<file path="config.mk">
export PLATFORM = ihp-sg13g2
export DESIGN_NAME = spi_slave
export DESIGN_NICKNAME = d
export VERILOG_FILES = /design/src/rtl/spi_slave.sv
export SDC_FILE = /design/constraint.sdc
export NUM_CORES = 1
export LEC_CHECK = 0
export ABC_CLOCK_PERIOD_IN_PS = 1500
export BUFFER_PORTS_ARGS = -buffer_cell sg13g2_buf_2
export CAP_MARGIN = 5
export CORE_MARGIN = 20
export CORE_UTILIZATION = 50
export CTS_CLUSTER_DIAMETER = 60
export CTS_CLUSTER_SIZE = 8
export DETAILED_ROUTE_END_ITERATION = 16
export GPL_ROUTABILITY_DRIVEN = 0
export HOLD_SLACK_MARGIN = 0.05
export PLACE_DENSITY = 0.73
export SLEW_MARGIN = 20
export SYNTH_ARGS = -nofsm -noshare
export SYNTH_HDL_FRONTEND = slang
export SYNTH_SLANG_ARGS = --single-unit
</file>
<file path="constraint.sdc">
create_clock -name clk -period 1.5 [get_ports clk]
set_input_delay 0.3 -clock clk [delete_from_list [all_inputs] [get_ports clk]]
set_output_delay 0.3 -clock clk [all_outputs]
set_load 0.05 [all_outputs]
</file>
<file path="src/rtl/spi_slave.sv">
// SPI mode-0 responder: synchronises ssel/sclk/mosi, shifts fixed-length
// frames MSB first, returns tx_data on miso, reports early ssel release.
// Ports: clk, rst_n (async low); ssel, sclk, mosi in; miso out;
//   tx_data in, tx_latched out; rx_data, rx_valid out; rx_ack in;
//   frame_abort, busy out; rx_overrun out with SPI_SLAVE_OVERRUN_EN.
// Option: define SPI_SLAVE_OVERRUN_EN for held rx_valid + sticky overrun.
module spi_slave #(
  parameter int FRAME_LENGTH = 16,
  parameter int SYNC_STAGES  = 2
) (
  input  logic                    clk,
  input  logic                    rst_n,
  input  logic                    ssel,
  input  logic                    sclk,
  input  logic                    mosi,
  output logic                    miso,
  input  logic [FRAME_LENGTH-1:0] tx_data,
  output logic                    tx_latched,
  output logic [FRAME_LENGTH-1:0] rx_data,
  output logic                    rx_valid,
  input  logic                    rx_ack,
  output logic                    frame_abort,
  output logic                    busy
`ifdef SPI_SLAVE_OVERRUN_EN
  ,
  output logic                    rx_overrun
`endif
);

  localparam int CW = $clog2(FRAME_LENGTH + 1);
  localparam logic [CW-1:0] LAST = CW'(FRAME_LENGTH - 1);

  typedef enum logic [1:0] {
    IDLE,
    ACTIVE,
    WAIT_END
  } state_t;

  state_t r_state;
  state_t w_next;

  logic [SYNC_STAGES-1:0] r_ssel_sync;
  logic [SYNC_STAGES-1:0] r_sclk_sync;
  logic [SYNC_STAGES-1:0] r_mosi_sync;
  logic [SYNC_STAGES-1:0] r_fill;
  logic                   r_sclk_d;
  logic                   r_armed;

  logic [FRAME_LENGTH-2:0] r_tx_shift;
  logic [FRAME_LENGTH-2:0] r_rx_shift;
  logic [FRAME_LENGTH-1:0] r_rx_data;
  logic [CW-1:0]           r_bit_cnt;
  logic                    r_miso;
  logic                    r_tx_latched;
  logic                    r_frame_abort;
  logic                    r_rx_valid;

  logic w_ssel_s;
  logic w_sclk_s;
  logic w_mosi_s;
  logic w_sel;
  logic w_rise;
  logic w_fall;
  logic w_start;
  logic w_done;
  logic w_abort;
  logic w_shift_in;
  logic w_shift_out;

  assign w_ssel_s = r_ssel_sync[SYNC_STAGES-1];
  assign w_sclk_s = r_sclk_sync[SYNC_STAGES-1];
  assign w_mosi_s = r_mosi_sync[SYNC_STAGES-1];
  assign w_sel    = ~w_ssel_s;
  assign w_rise   = w_sclk_s & ~r_sclk_d;
  assign w_fall   = ~w_sclk_s & r_sclk_d;

  // r_fill marks when the sync chain holds real pin values after reset;
  // r_armed needs a genuine deselect first so a frame in flight is skipped.
  always_ff @(posedge clk or negedge rst_n) begin
    if (!rst_n) begin
      r_ssel_sync <= '1;
      r_sclk_sync <= '0;
      r_mosi_sync <= '0;
      r_fill      <= '0;
      r_sclk_d    <= 1'b0;
      r_armed     <= 1'b0;
    end else begin
      r_ssel_sync <= {r_ssel_sync[SYNC_STAGES-2:0], ssel};
      r_sclk_sync <= {r_sclk_sync[SYNC_STAGES-2:0], sclk};
      r_mosi_sync <= {r_mosi_sync[SYNC_STAGES-2:0], mosi};
      r_fill      <= {r_fill[SYNC_STAGES-2:0], 1'b1};
      r_sclk_d    <= w_sclk_s;
      if (r_fill[SYNC_STAGES-1] && w_ssel_s)
        r_armed <= 1'b1;
    end
  end

  always_ff @(posedge clk or negedge rst_n) begin
    if (!rst_n) r_state <= IDLE;
    else        r_state <= w_next;
  end

  // Last rise wins over a simultaneous deselect: the frame completes.
  always_comb begin
    w_next      = r_state;
    w_start     = 1'b0;
    w_done      = 1'b0;
    w_abort     = 1'b0;
    w_shift_in  = 1'b0;
    w_shift_out = 1'b0;
    unique case (r_state)
      IDLE: begin
        if (r_armed && w_sel) begin
          w_start = 1'b1;
          w_next  = ACTIVE;
        end
      end
      ACTIVE: begin
        if (w_rise && r_bit_cnt == LAST) begin
          w_done = 1'b1;
          w_next = WAIT_END;
        end else if (!w_sel) begin
          w_abort = 1'b1;
          w_next  = IDLE;
        end else if (w_rise) begin
          w_shift_in = 1'b1;
        end else if (w_fall && r_bit_cnt != '0) begin
          w_shift_out = 1'b1;
        end
      end
      WAIT_END: begin
        if (!w_sel) w_next = IDLE;
      end
      default: w_next = IDLE;
    endcase
  end

  // tx_shift keeps only the bits still to be sent after the MSB.
  always_ff @(posedge clk or negedge rst_n) begin
    if (!rst_n) begin
      r_tx_shift    <= '0;
      r_rx_shift    <= '0;
      r_rx_data     <= '0;
      r_bit_cnt     <= '0;
      r_miso        <= 1'b0;
      r_tx_latched  <= 1'b0;
      r_frame_abort <= 1'b0;
    end else begin
      r_tx_latched  <= w_start;
      r_frame_abort <= w_abort;
      if (w_start) begin
        r_tx_shift <= tx_data[FRAME_LENGTH-2:0];
        r_miso     <= tx_data[FRAME_LENGTH-1];
        r_bit_cnt  <= '0;
      end
      if (w_shift_in) begin
        r_rx_shift <= {r_rx_shift[FRAME_LENGTH-3:0], w_mosi_s};
        r_bit_cnt  <= r_bit_cnt + CW'(1);
      end
      if (w_shift_out) begin
        r_tx_shift <= {r_tx_shift[FRAME_LENGTH-3:0], 1'b0};
        r_miso     <= r_tx_shift[FRAME_LENGTH-2];
      end
      if (w_done || w_abort)
        r_miso <= 1'b0;
      if (w_done)
        r_rx_data <= {r_rx_shift, w_mosi_s};
    end
  end

`ifdef SPI_SLAVE_OVERRUN_EN
  logic r_rx_overrun;

  always_ff @(posedge clk or negedge rst_n) begin
    if (!rst_n) begin
      r_rx_valid   <= 1'b0;
      r_rx_overrun <= 1'b0;
    end else if (w_done) begin
      r_rx_valid <= 1'b1;
      if (r_rx_valid && !rx_ack)
        r_rx_overrun <= 1'b1;
    end else if (rx_ack) begin
      r_rx_valid <= 1'b0;
    end
  end

  assign rx_overrun = r_rx_overrun;
`else
  logic w_unused_ack;
  assign w_unused_ack = rx_ack;

  always_ff @(posedge clk or negedge rst_n) begin
    if (!rst_n) r_rx_valid <= 1'b0;
    else        r_rx_valid <= w_done;
  end
`endif

  assign miso        = r_miso;
  assign tx_latched  = r_tx_latched;
  assign rx_data     = r_rx_data;
  assign rx_valid    = r_rx_valid;
  assign frame_abort = r_frame_abort;
  assign busy        = (r_state != IDLE);

endmodule
</file>
# [Word-level counts from Yosys, hierarchy flattened]
# Cells that the tools add are included.
# W data, S select, Z words.
[word_totals] inputBits=22 word_cells=63 register_bits=67
[classes] n_eq_ne=4 addsub=1 muxes=27 bitwise_logic=5 reduce_logical=11
[op_table] cell="$mux W15" n=2
[op_table] cell="$mux W1" n=19
[op_table] cell="$mux W5" n=2
[op_table] cell="$mux W2" n=3
[op_table] cell="$pmux W2 S3" n=1
[op_table] cell="$reduce_bool A2 Y1" n=3
[op_table] cell="$add A5 B1 Y5 const B" n=1
[op_table] cell="$eq A5 B4 Y1 const B" n=1
[op_table] cell="$reduce_bool A5 Y1" n=1
[op_table] cell="$logic_and A1 B1 Y1" n=4
[op_table] cell="$not A1 Y1" n=3
[op_table] cell="$reduce_bool A3 Y1" n=1
[op_table] cell="$and A1 B1 Y1" n=2
[op_table] cell="$eq A2 B1 Y1 const B" n=1
[op_table] cell="$eq A2 B2 Y1 const B" n=1
[op_table] cell="$logic_not A2 Y1" n=1
[op_table] cell="$ne A2 B2 Y1 const B" n=1
[op_table] cell="$logic_or A1 B1 Y1" n=1

# [Logic depth before layout (Yosys ltp)]
# Gate-level depths: netlist of run 1.
[depth] word_depth=10 depth_mapped=7 mapped_depth_nobuf=5

# [Worst setup path after synthesis of run 1]
# No wires, ideal clock.
[synth_timing] path_kind="reg2reg" startpoint="register r_bit_cnt[3]" endpoint="register r_rx_data[0] (netlist: rx_data[0])" slack_ns=0.373 setup_time_ns=0.123 n_path_buf=2 t_required_ns=1.377 arrival_time_ns=1.003 path_stages_with_launch=7 path_cell_list="dfrbpq_1 nand4_1 or3_1 nor2_1 buf_4 buf_8 mux2_1"
[synth_via] elab_chain_len=4
[synth_lines] item="start, declared" line_no="52" rtl="logic [CW-1:0] r_bit_cnt;"
[synth_lines] item="start signal, assigned" line_no="158" rtl="r_bit_cnt <= r_bit_cnt + CW'(1);"
[synth_lines] item="$eq A5 B4 Y1" line_no="119" rtl="if (w_rise && r_bit_cnt == LAST) begin"
[synth_lines] item="$logic_and A1 B1 Y1" line_no="119"
[synth_lines] item="$mux W1" line_no="119"
[synth_lines] item="$mux W1" line_no="111" rtl="unique case (r_state)"
[synth_lines] item="via w_done" line_no="65" rtl="logic w_done;"
[synth_lines] item="end signal, assigned" line_no="167" rtl="r_rx_data <= {r_rx_shift, w_mosi_s};"
[synth_lines] item="end, declared" line_no="51" rtl="logic [FRAME_LENGTH-1:0] r_rx_data;"
# The timed path passes the listed nets, and every way through them passes these cells.
# A chain may end at the register's enable or synchronous reset.

# [Worst setup path after layout of run 1]
[layout_timing] startpoint="register r_bit_cnt[2]" endpoint="register r_rx_data[6] (netlist: rx_data[6])"
[layout_via] elab_chain_len=4
[layout_lines] item="$eq A5 B4 Y1" line_no="119"
[layout_lines] item="$logic_and A1 B1 Y1" line_no="119"
[layout_lines] item="$mux W1" line_no="119"
[layout_lines] item="$mux W1" line_no="111"
# Every way passes these cells.

==> key figures, run 1 <==
Pwr
  • Clock share of power: approximately 29%
  • Seq pwr share: 60.5%
  • Pint: 3690 uW
  • P_sw: 826 uW
  • Comb pwr share: 10.2%
  • LEAKAGE: 0.274 uW
  • Worst VDD drop: 4.07 mV
  • Sw frac: ~18%
  • PD cells: 720 nW/um2

Timing
  • Max-fanout violation count: 1
  • Final period util: 87.0%
  • Setup-violating endpoint count in the final report: 0
  • Final Hold Viols: 0
  • Total negative setup slack: 0 ns
  • F_max: about 770 MHz
  • Clock skew: 0.00348 ns
  • Fin worst setup slack: 0.195 ns
  • Fin crit period: 1.31 ns
  • RSZ-0062 raised after global routing: no
  • Max-Slew Margin vs Limit: 90.1%
  • Final Max Tran Viols: 0
  • Slew @ Worst Pin: 0.247 ns

Worst setup path
  • Data required, critical path: 1.71 ns
  • Largest fanout on the critical path: 6
  • CP Class: reg2reg
  • WP data arrival: approximately 1.5 ns
  • CP startpoint kind: flop
  • CP endpoint kind: flop

Detailed routing
  • Post-DRT Antenna Nets: 0
  • Drt first pass iters: 4
  • Metal3 Wirelength: ~3300 um
  • Vias: 1972
  • Average wire per standard cell: 24.3 um
  • Vias per std cell: 5.94
  • Max Used Layer: Metal5
  • DR iter-0 viols: 131
  • DRC errors left: 0
  • Post-Route WL: a little over 8000 um
  • Wire length on Metal4: ~210 um
  • Length of routed wiring on Metal2: 4500 um

Clocking
  • CTS buffer count: 17
  • Setup Buffers After CTS: 0
  • Reg clk slew, reported paths: 0.03 ns
  • CTS tree: built
  • Sink Count: 67
  • Root buffer cell: buf_4
  • Max H-tree Level: 4
  • Worst-skew pair later-pin latency: 0.33 ns
  • Post-CTS Resized: 0
  • Clock buffer depth: 2

Synth
  • Yosys reg bits: between 60 and 70
  • Post-Syn Area: around 5300 um2
  • Total of warnings raised by yosys: 1
  • Sequential fraction of the synthesis area: 62.3%
  • Mapped Cells: 237
  • Post-Syn Nets: 259
  • Post-Syn Area per Cell: between 20 and 25 um2
  • Top cells by area, synth: dfrbpq_1 62%, mux2_1 9.0%, a221oi_1 4.1%
  • Top cell type's share of synthesized area: 62.3%
  • Post-synth top area cell: dfrbpq_1
  • Synth cell types: 34

Final layout
  • # diodes: 0
  • Area growth, synth to finish: 19.1%
  • Layout cell share with drive strength beyond 1: 23.2%
  • Fin nets: 343
  • Post-layout util: 62.4%
  • Most frequent cells in the layout: 67 x dfrbpq_1, 46 x buf_2, 32 x inv_1
  • Number of filler cells placed in the layout: 507
  • Post-route insts no fill: about 330
  • Commonest non-fill, non-tap cell in the layout: dfrbpq_1

Floorplanning
  • Initial core utilization: about 52%
  • Io pins: 43
  • Cell Rows: 26
  • Die footprint: 20400 um2
  • Die W: 143 um
  • N_taps: 0
  • Die outline height: approximately 140 um
  • Core ar.: 10000 um2

Outcome
  • Status: complete, but fails checks
  • Failing checks: fanout limit

GRT
  • Total congestion overflow: 0
  • All-layer global routing usage: 5.81%
  • Initial antenna violation count: 0
  • First-pass GRT wire length: 12900 um
  • Largest net degree at the start of global routing: 17
  • Number of global-route vias before repair: 2106

Run
  • Max_cap viols: 0

Place
  • DP Cell Count: 300
  • Port bufs: 41
  • Detailed Place HPWL: 6070 um
  • Pre-CTS WS: around 0.21 ns

Min path
  • Worst min-delay path class: in2reg
==> repair_timing <==
action                                  in CTS  in global routing
endpoints found under the hold margin        2                  0
endpoints found under the setup margin       0                  0
hold buffers                                 2                  0
==> area by class of cell <==
type | instances | area [um2] | area share, %
Clock inverter | 13 | 70.8 | 1.13
Tie cell | 1 | 7.26 | 0.116
Sequential cell | 67 | 3280 | 52.3
Timing Repair Buffer | 77 | 677 | 10.8
Multi-Input combinational cell | 138 | 1740 | 27.8
Inverter | 19 | 103 | 1.65
Clock buffer | 17 | 392 | 6.25
==> sequential cells by signal, summed over array words and instances, names as in the netlist <==
register,flops
frame_abort,1
rx_data,16
r_fill,2
r_rx_shift,15
r_state,2
rx_valid,1
r_mosi_sync,2
r_sclk_d,1
tx_latched,1
r_tx_shift,15
r_armed,1
r_sclk_sync,2
miso,1
r_ssel_sync,2
r_bit_cnt,5
==> worst paths after layout <==
kind,cells past startpoint,to,startpoint,slack (ns)
max in group asynchronous,3,r_sclk_d,rst_n,0.86
worst max-delay path,6,rx_data[6],r_bit_cnt[2],0.19
worst min register to register,0,r_mosi_sync[1],r_mosi_sync[0],0.19
worst min-delay path,2,r_ssel_sync[0],ssel,0.08
worst max register to register,6,rx_data[6],r_bit_cnt[2],0.19
min in group asynchronous,1,r_rx_shift[10],rst_n,0.18
==> metal layers <==
layer   vias up  global-route usage, %
Metal1     1070                      -
Metal2      862                   14.9
Metal3       38                   9.03
Metal4        2                      0
Metal5        -                      0
==> synth_stat cells, drive strengths merged <==
master	instances
a21o	3
o21ai	4
a22oi	1
nand2b	3
nor2b	5
and3	2
buf	12
a221oi	15
nor2	4
nand4	1
nand2	6
nor4	1
nor3	17
tiehi	1
nand3	1
or4	1
nand3b	1
mux2	32
dfrbpq	67
or3	15
or2	4
xnor2	1
and2	15
a21oi	6
inv	19
==> through the flow <==
stage	hold WS (ns)	cell area (um2)	power (uW)
floorplan	0.184	5270	3060
global placement	0.185	5780	3190
detailed placement	0.184	5780	3210
CTS	0.0665	6270	4540
global route	0.0517	6270	4680
finish	0.0793	6270	4510
==> power groups by stage <==
stage | combinational (uW) | sequential (uW) | clock (uW)
after CTS | 461 | 2730 | 1350
after detailed placement | 454 | 2760 | 0
after global routing | 516 | 2740 | 1420
final | 462 | 2730 | 1320
after floorplan | 305 | 2750 | 0
after global placement | 444 | 2750 | 0
==> critical path, stage by stage, from the launching register on <==
cell and delay [ns]:
dfrbpq_1 0.24, nand4_1 0.17, or3_1 0.18, nor2_1 0.15
buf_8 0.13, buf_2 0.13, mux2_1 0.19
==> cell families after synthesis <==
kind of cell / after synthesis / synth area share, %
simple gates: 76 / 14.8
flops: 67 / 62.3
mux: 32 / 11.2
buf+inv: 31 / 4.51
compound gates: 29 / 6.78
xor+xnor: 1 / 0.275
other cells: 1 / 0.138
Note: power is estimated with default switching activity, not from simulation.
==> run 2: changes to the inputs <==
==> constraint.sdc (replaced) <==
create_clock -name clk -period 1.5 [get_ports clk]
set_input_delay 0.225 -clock clk [delete_from_list [all_inputs] [get_ports clk]]
set_output_delay 0.225 -clock clk [all_outputs]
set_load 0.05 [all_outputs]
==> run 2 against run 1 <==
Against the previous run:
- count of clock-buffer cells in the layout is the same
- the flow still finishes with violations (fanout limit)
- setup slack worse by 0.089 ns
- wire length shrank 1.3%
- clock power is essentially flat
- largest power group unchanged
- first-iteration DRC count fell by 12%
- global-route usage about the same
==> key figures, run 2 (synthesis gave the netlist of run 1 again) <==
Clocking
  • Setup Buffers After CTS: 0 (unchanged)
  • Root buffer cell: buf_4
  • CTS tree: built
  • Post-CTS Resized: 0 (unchanged)
  • CTS buffer count: 17 (unchanged)
  • Sink Count: 67 (unchanged)
  • Worst-skew pair later-pin latency: 0.33 ns (about the same)
  • Max H-tree Level: 4 (unchanged)
  • Reg clk slew, reported paths: 0.03 ns (about the same)
  • Clock buffer depth: 2 (unchanged)

Final layout
  • Most frequent cells in the layout: 67 x dfrbpq_1, 45 x buf_2, 32 x inv_1
  • # diodes: 0 (unchanged)
  • Post-route design area: 6270 um2 (unchanged)
  • Commonest non-fill, non-tap cell in the layout: dfrbpq_1
  • Layout cell share with drive strength beyond 1: 23.0% (-0.23 points)
  • Post-route insts no fill: 331 (-0.30%)
  • Area growth, synth to finish: 19.1% (unchanged)
  • Fin nets: 342 (-0.29%)
  • Number of filler cells placed in the layout: 488 (-3.7%)
  • Max reg flops: 16 (unchanged)

Place
  • DP Cell Count: 298 (-0.67%)
  • Port bufs: 41 (unchanged)
  • Detailed Place HPWL: 5960 um (-1.8%)
  • Pre-CTS WS: 0.116 ns (-0.0968 ns)
  • Dpl cell area: 5760 um2 (-0.28%)

Pwr
  • LEAKAGE: 0.279 uW (+1.9%)
  • Seq pwr share: 60.6% (about the same)
  • Comb pwr share: 10.1% (about the same)
  • Sw frac: 18.2% (-0.054 points)
  • PD cells: 719 nW/um2 (about the same)
  • P_sw: 823 uW (-0.34%)
  • Worst VDD drop: 8.08 mV (+98%)
  • Pint: 3690 uW (about the same)
  • Clock share of power: 29.4% (about the same)

Detailed routing
  • Length of routed wiring on Metal2: 4620 um (+2.8%)
  • Wire length on Metal4: 162 um (-22%)
  • Vias per std cell: 5.86 (-1.3%)
  • DRC errors left: 0 (unchanged)
  • Metal3 Wirelength: 3160 um (-4.7%)
  • DR iter-0 viols: 115 (-12%)
  • Average wire per standard cell: 24.0 um (-0.99%)
  • Vias: 1941 (-1.6%)
  • Post-DRT Antenna Nets: 0 (unchanged)
  • Post-Route WL: 7950 um (-1.3%)
  • Drt first pass iters: 4 (unchanged)

Worst setup path
  • Critical path, cell by cell: nand4_1 -> or3_1 -> nor2_1 -> buf_8 -> buf_2 -> mux2_1
  • Data required, critical path: 1.71 ns (about the same)
  • CP max stage cell: dfrbpq_1
  • CP endpoint kind: flop
  • Largest stage delay, worst path: 0.25 ns (about the same)
  • CP startpoint kind: flop
  • Largest fanout on the critical path: 7 (+1)
  • CP Class: reg2reg
  • WP data arrival: 1.60 ns (+0.09 ns)

Timing
  • Setup-violating endpoint count in the final report: 0 (unchanged)
  • Max-Slew Margin vs Limit: 90.3% (+0.18 points)
  • F_max: 717 MHz (-6.4%)
  • Fin crit period: 1.39 ns (+0.0894 ns)
  • Final period util: 93.0% (+6.0 points)
  • Max-fanout violation count: 1 (unchanged)
  • Minimum hold slack: 0.0729 ns (-0.00644 ns)
  • RSZ-0062 raised after global routing: no
  • Total negative setup slack: 0 ns (unchanged)
  • Final Max Tran Viols: 0 (unchanged)
  • Slew @ Worst Pin: 0.243 ns (-0.00441 ns)
  • Fin worst setup slack: 0.105 ns (-0.0894 ns)
  • Final Hold Viols: 0 (unchanged)
  • Clock skew: 0.00257 ns (-0.000914 ns)

GRT
  • First-pass GRT wire length: 12700 um (-0.84%)
  • All-layer global routing usage: 5.80% (-0.010 points)
  • Total congestion overflow: 0 (unchanged)
  • Largest net degree at the start of global routing: 17 (unchanged)
  • Initial antenna violation count: 0 (unchanged)
  • Number of global-route vias before repair: 2089 (-0.81%)

Floorplanning
  • Die footprint: 20400 um2 (unchanged)
  • Core ar.: 10000 um2 (unchanged)
  • Initial core utilization: 52.4% (unchanged)
  • N_taps: 0 (unchanged)
  • Io pins: 43 (unchanged)
  • Cell Rows: 26 (unchanged)
  • Die outline height: 143 um (unchanged)
  • Die W: 143 um (unchanged)

Outcome
  • Failing checks: fanout limit
  • Status: complete, but fails checks

Min path
  • Worst min-delay path class: in2reg

Run
  • Max_cap viols: 0 (unchanged)
[run 2: layout make-up]
cell class | count | area, um2 | area share [%]
sequential | 67 | 3280 | 52.3
clock inverter | 13 | 70.8 | 1.13
inverter | 19 | 103 | 1.65
clock buffer | 17 | 392 | 6.25
timing repair buffer | 76 | 677 | 10.8
tie | 1 | 7.26 | 0.116
multi-input combinational | 138 | 1740 | 27.8
[run 2: timing repair]
item,4_1_cts,5_1_grt
hold buffers,3,0
endpoints found under the setup margin,0,0
endpoints found under the hold margin,3,0
[run 2: stage by stage]
| step | power (uW) | util, % |
|---|---|---|
| finish | 4510 | 62.4 |
| CTS | 4540 | 62.4 |
| detailed placement | 3210 | 57.3 |
| floorplan | 3060 | - |
| global placement | 3190 | 57.3 |
| global route | 4690 | 62.4 |
[run 2: power groups by stage]
| stage | Sequential [uW] | Combinational (uW) | Clock [uW] |
|---|---|---|---|
| finish | 2730 | 455 | 1320 |
| CTS | 2740 | 456 | 1350 |
| detailed placement | 2760 | 448 | 0 |
| floorplan | 2750 | 305 | 0 |
| global placement | 2750 | 441 | 0 |
| global route | 2750 | 510 | 1440 |
[run 2: layer usage]
layer / share of wire (%) / GRT usage [%] / vias to the layer above
Metal1: - / - / 1066
Metal2: 58 / 15.9 / 834
Metal3: 40 / 8.25 / 41
Metal4: 2.0 / 0 / 0
Metal5: 0 / 0 / -
[run 2: critical path: cells and delay by family, from the launching register on]
family / cells / cell delay [ns]
flops: 1 / 0.25
simple gates: 3 / 0.59
mux: 1 / 0.19
buf+inv: 2 / 0.25
[run 2: final timing paths]
check                               start             end  slack, ns  cells after the start
min in group asynchronous           rst_n  r_rx_shift[10]       0.10                      1
setup / recovery             r_bit_cnt[1]      rx_data[5]       0.11                      6
hold reg to reg            r_mosi_sync[0]  r_mosi_sync[1]       0.19                      0
max in group asynchronous           rst_n        r_sclk_d       0.90                      3
setup reg to reg             r_bit_cnt[1]      rx_data[5]       0.11                      6
hold / removal                 tx_data[0]   r_tx_shift[0]       0.07                      3
==> run 3: changes to the inputs <==
ABC_AREA = 1   (was not set)
ABC_CLOCK_PERIOD_IN_PS = 1800   (was 1500)
PLACE_DENSITY = 0.74   (was 0.73)
SKIP_LAST_GASP = 1   (was not set)
clock period = 1.8 ns   (was 1.5 ns; I/O delays follow)
==> run 3 against run 2 <==
Against the previous run:
- the run still ends with fanout limit unresolved
- clock power shrank 17%
- wire length shrank 0.13%
- critical endpoint is now rx_data[10]
- die area shrank 2.6%
==> key figures, run 3 <==
Outcome
  • Status: complete, but fails checks
  • Failing checks: fanout limit

Final layout
  • Commonest non-fill, non-tap cell in the layout: dfrbpq_1
  • Post-route design area: 6090 um2 (-2.9%)
  • # diodes: 0 (unchanged)
  • Area growth, synth to finish: 20.0%
  • Max reg flops: 16 (unchanged)
  • Most frequent cells in the layout: 67 x dfrbpq_1, 52 x nand3_1, 46 x nand2_1
  • Layout cell share with drive strength beyond 1: 17.6% (-5.4 points)
  • Fin nets: 392 (+15%)

GRT
  • First-pass GRT wire length: 13100 um (+2.7%)
  • Initial antenna violation count: 0 (unchanged)
  • Total congestion overflow: 0 (unchanged)
  • All-layer global routing usage: 5.96% (+0.16 points)
  • Largest net degree at the start of global routing: 17 (unchanged)
  • Number of global-route vias before repair: 2254 (+7.9%)

Timing
  • Final period util: 71.6% (-21 points)
  • F_max: 776 MHz (+8.2%)
  • Clock skew: 0.00543 ns (+0.00286 ns)
  • RSZ-0062 raised after global routing: no
  • Max-fanout violation count: 1 (unchanged)
  • Slew @ Worst Pin: 0.221 ns (-0.0214 ns)
  • Fin worst setup slack: 0.511 ns (+0.405 ns)
  • Max-Slew Margin vs Limit: 91.2% (+0.85 points)
  • Fin crit period: 1.29 ns (-0.105 ns)
  • Total negative setup slack: 0 ns (unchanged)
  • Minimum hold slack: 0.122 ns (+0.0494 ns)
  • Setup-violating endpoint count in the final report: 0 (unchanged)
  • Final Hold Viols: 0 (unchanged)
  • Final Max Tran Viols: 0 (unchanged)

Detailed routing
  • DR iter-0 viols: 108 (-6.1%)
  • Post-DRT Antenna Nets: 0 (unchanged)
  • Average wire per standard cell: 20.8 um (-13%)
  • Drt first pass iters: 4 (unchanged)
  • Vias: 2128 (+9.6%)
  • Post-Route WL: 7940 um (-0.13%)
  • DRC errors left: 0 (unchanged)
  • Vias per std cell: 5.59 (-4.8%)

Synth
  • Sequential fraction of the synthesis area: 64.6% (+2.3 points)
  • Post-Syn Nets: 304 (+17%)
  • Post-Syn Area: 5080 um2 (-3.6%)
  • Top FF cell, synth: dfrbpq_1
  • Top cell type's share of synthesized area: 64.6% (+2.3 points)
  • Post-Syn Area per Cell: 18.0 um2 (-19%)
  • Simple-Gate Fraction of Synth Area: 22.3% (+7.5 points)
  • Largest family of logic cells by synthesized area: simple AND/OR/NAND/NOR gates
  • Top cells by area, synth: dfrbpq_1 65%, nand3_1 9.3%, nand2_1 6.6%
  • Post-synthesis compound-gate area fraction: 6.50% (-0.28 points)
  • Mapped Cells: 282 (+19%)
  • Most frequent cell after synthesis: dfrbpq_1
  • Synth top cells by count: 67 x dfrbpq_1, 52 x nand3_1, 46 x nand2_1
  • Total of warnings raised by yosys: 1 (unchanged)
  • Post-synth top area cell: dfrbpq_1
  • Mux share of post-synthesis cell area: 0% (-11 points)
  • Synth cell types: 20 (-41%)
  • Xor/xnor cell area share of the yosys netlist: 0% (-0.28 points)
  • Yosys reg bits: 67 (unchanged)

Floorplanning
  • Io pins: 43 (unchanged)
  • Initial core utilization: 53.6% (+1.2 points)
  • Core ar.: 9480 um2 (-5.7%)
  • Die outline height: 141 um (-1.3%)
  • Cell Rows: 25 (-3.8%)
  • Die W: 141 um (-1.3%)
  • Die footprint: 19800 um2 (-2.6%)
  • N_taps: 0 (unchanged)

Place
  • Pre-CTS WS: 0.542 ns (+0.426 ns)
  • Detailed Place HPWL: 6040 um (+1.3%)
  • Dpl cell area: 5580 um2 (-3.1%)
  • Port bufs: 41 (unchanged)

Pwr
  • Sw frac: 17.8% (-0.39 points)
  • P_sw: 654 uW (-20%)
  • Worst VDD drop: 7.02 mV (-13%)
  • Clock share of power: 30.0% (+0.6 points)
  • Pint: 3010 uW (-18%)
  • PD cells: 602 nW/um2 (-16%)
  • Comb pwr share: 8.1% (-2.0 points)
  • LEAKAGE: 0.252 uW (-9.7%)
  • Seq pwr share: 61.9% (+1.3 points)

Run
  • Max_cap viols: 0 (unchanged)

Min path
  • Hold Startpoint: tx_data[0]
  • Worst min-delay path class: in2reg

Clocking
  • Setup Buffers After CTS: 0 (unchanged)
  • CTS tree: built
  • Clock buffer depth: 2 (unchanged)
  • Root buffer cell: buf_4
  • Reg clk slew, reported paths: 0.03 ns (about the same)
  • Max H-tree Level: 4 (unchanged)
  • Sink Count: 67 (unchanged)
  • CTS buffer count: 17 (unchanged)
  • Post-CTS Resized: 0 (unchanged)
  • CTS Hold Bufs: 3 (unchanged)
  • Worst-skew pair later-pin latency: 0.33 ns (about the same)

Worst setup path
  • Worst flop-to-flop path startpoint: r_bit_cnt[0]
  • Largest fanout on the critical path: 8 (+1)
  • CP Launch Point: r_bit_cnt[0]
  • CP Class: reg2reg
  • R2r setup slk: 0.51 ns (+0.41 ns)
  • CP startpoint kind: flop
  • WP data arrival: 1.49 ns (-0.11 ns)
  • Largest stage delay, worst path: 0.21 ns (-0.04 ns)
  • CP endpoint kind: flop
  • Data required, critical path: 2.00 ns (+0.29 ns)
  • CP max stage cell: dfrbpq_1
  • Critical path, cell by cell: nand2_1 -> nor3_2 -> nand2_2 -> nor2b_1 -> buf_8 -> buf_1 -> nor2_1 -> a21oi_1
run 3: cell types whose count changed after synthesis, sizes merged, moves of 12 or more:
| cell | delta |
|---|---|
| nand3 | +51 |
| nand2 | +43 |
| mux2 | -32 |
| nor2 | +18 |
| a221oi | -15 |
| and2 | -15 |
| or3 | -15 |
| nor3 | -14 |
| o21ai | +13 |
| a21oi | +12 |
run 3: cell type report:
| class | instances | area, um2 |
|---|---|---|
| repair buffers | 83 | 722 |
| inverters | 29 | 158 |
| tie cells | 1 | 7.26 |
| fillers | 460 | 3390 |
| flip-flops and latches | 67 | 3280 |
| clock buffers | 17 | 392 |
| multi-input cells | 171 | 1460 |
| clock inverters | 13 | 70.8 |
run 3: worst paths after layout:
| path | to | cells past startpoint |
|---|---|---|
| max in group asynchronous | r_rx_shift[5] | 4 |
| min in group asynchronous | r_rx_shift[14] | 1 |
| worst max register to register | rx_data[10] | 8 |
| worst max-delay path | rx_data[10] | 8 |
| worst min register to register | r_ssel_sync[1] | 0 |
| worst min-delay path | r_tx_shift[0] | 3 |
run 3: per-stage QoR:
step / total power (uW) / cells / utilization [%]
after floorplan: 2470 / 282 / -
after global placement: 2570 / 346 / 58.7
after detailed placement: 2580 / 348 / 58.9
after CTS: 3690 / 381 / 64.3
after global routing: 3800 / 381 / 64.3
final: 3670 / 381 / 64.3
run 3: logic make-up after synthesis:
family | Yosys count
other cells | 1
flops | 67
buf+inv | 43
simple gates | 135
compound gates | 36
run 3: routing by layer:
| metal | share of wire (%) | global-route usage [%] | routed length, um |
|---|---|---|---|
| Metal2 | 54 | 14.6 | 4280 |
| Metal3 | 45 | 9.85 | 3570 |
| Metal4 | 1.2 | 0 | 95 |
| Metal5 | 0 | 0 | 0 |
run 3: critical path: cells and delay by family (launching register included):
kind | cells | cell delay, ns
AOI/OAI and AO/OA | 1 | 0.07
buffers and inverters | 2 | 0.29
DFF | 1 | 0.21
and+or+nand+nor | 5 | 0.59
run 3: power by group through the flow:
stage / registers [uW] / clock network [uW] / logic, uW
after floorplan: 2290 / 0 / 177
after global placement: 2280 / 0 / 284
after detailed placement: 2290 / 0 / 293
after CTS: 2270 / 1120 / 299
after global routing: 2280 / 1180 / 334
final: 2270 / 1100 / 298
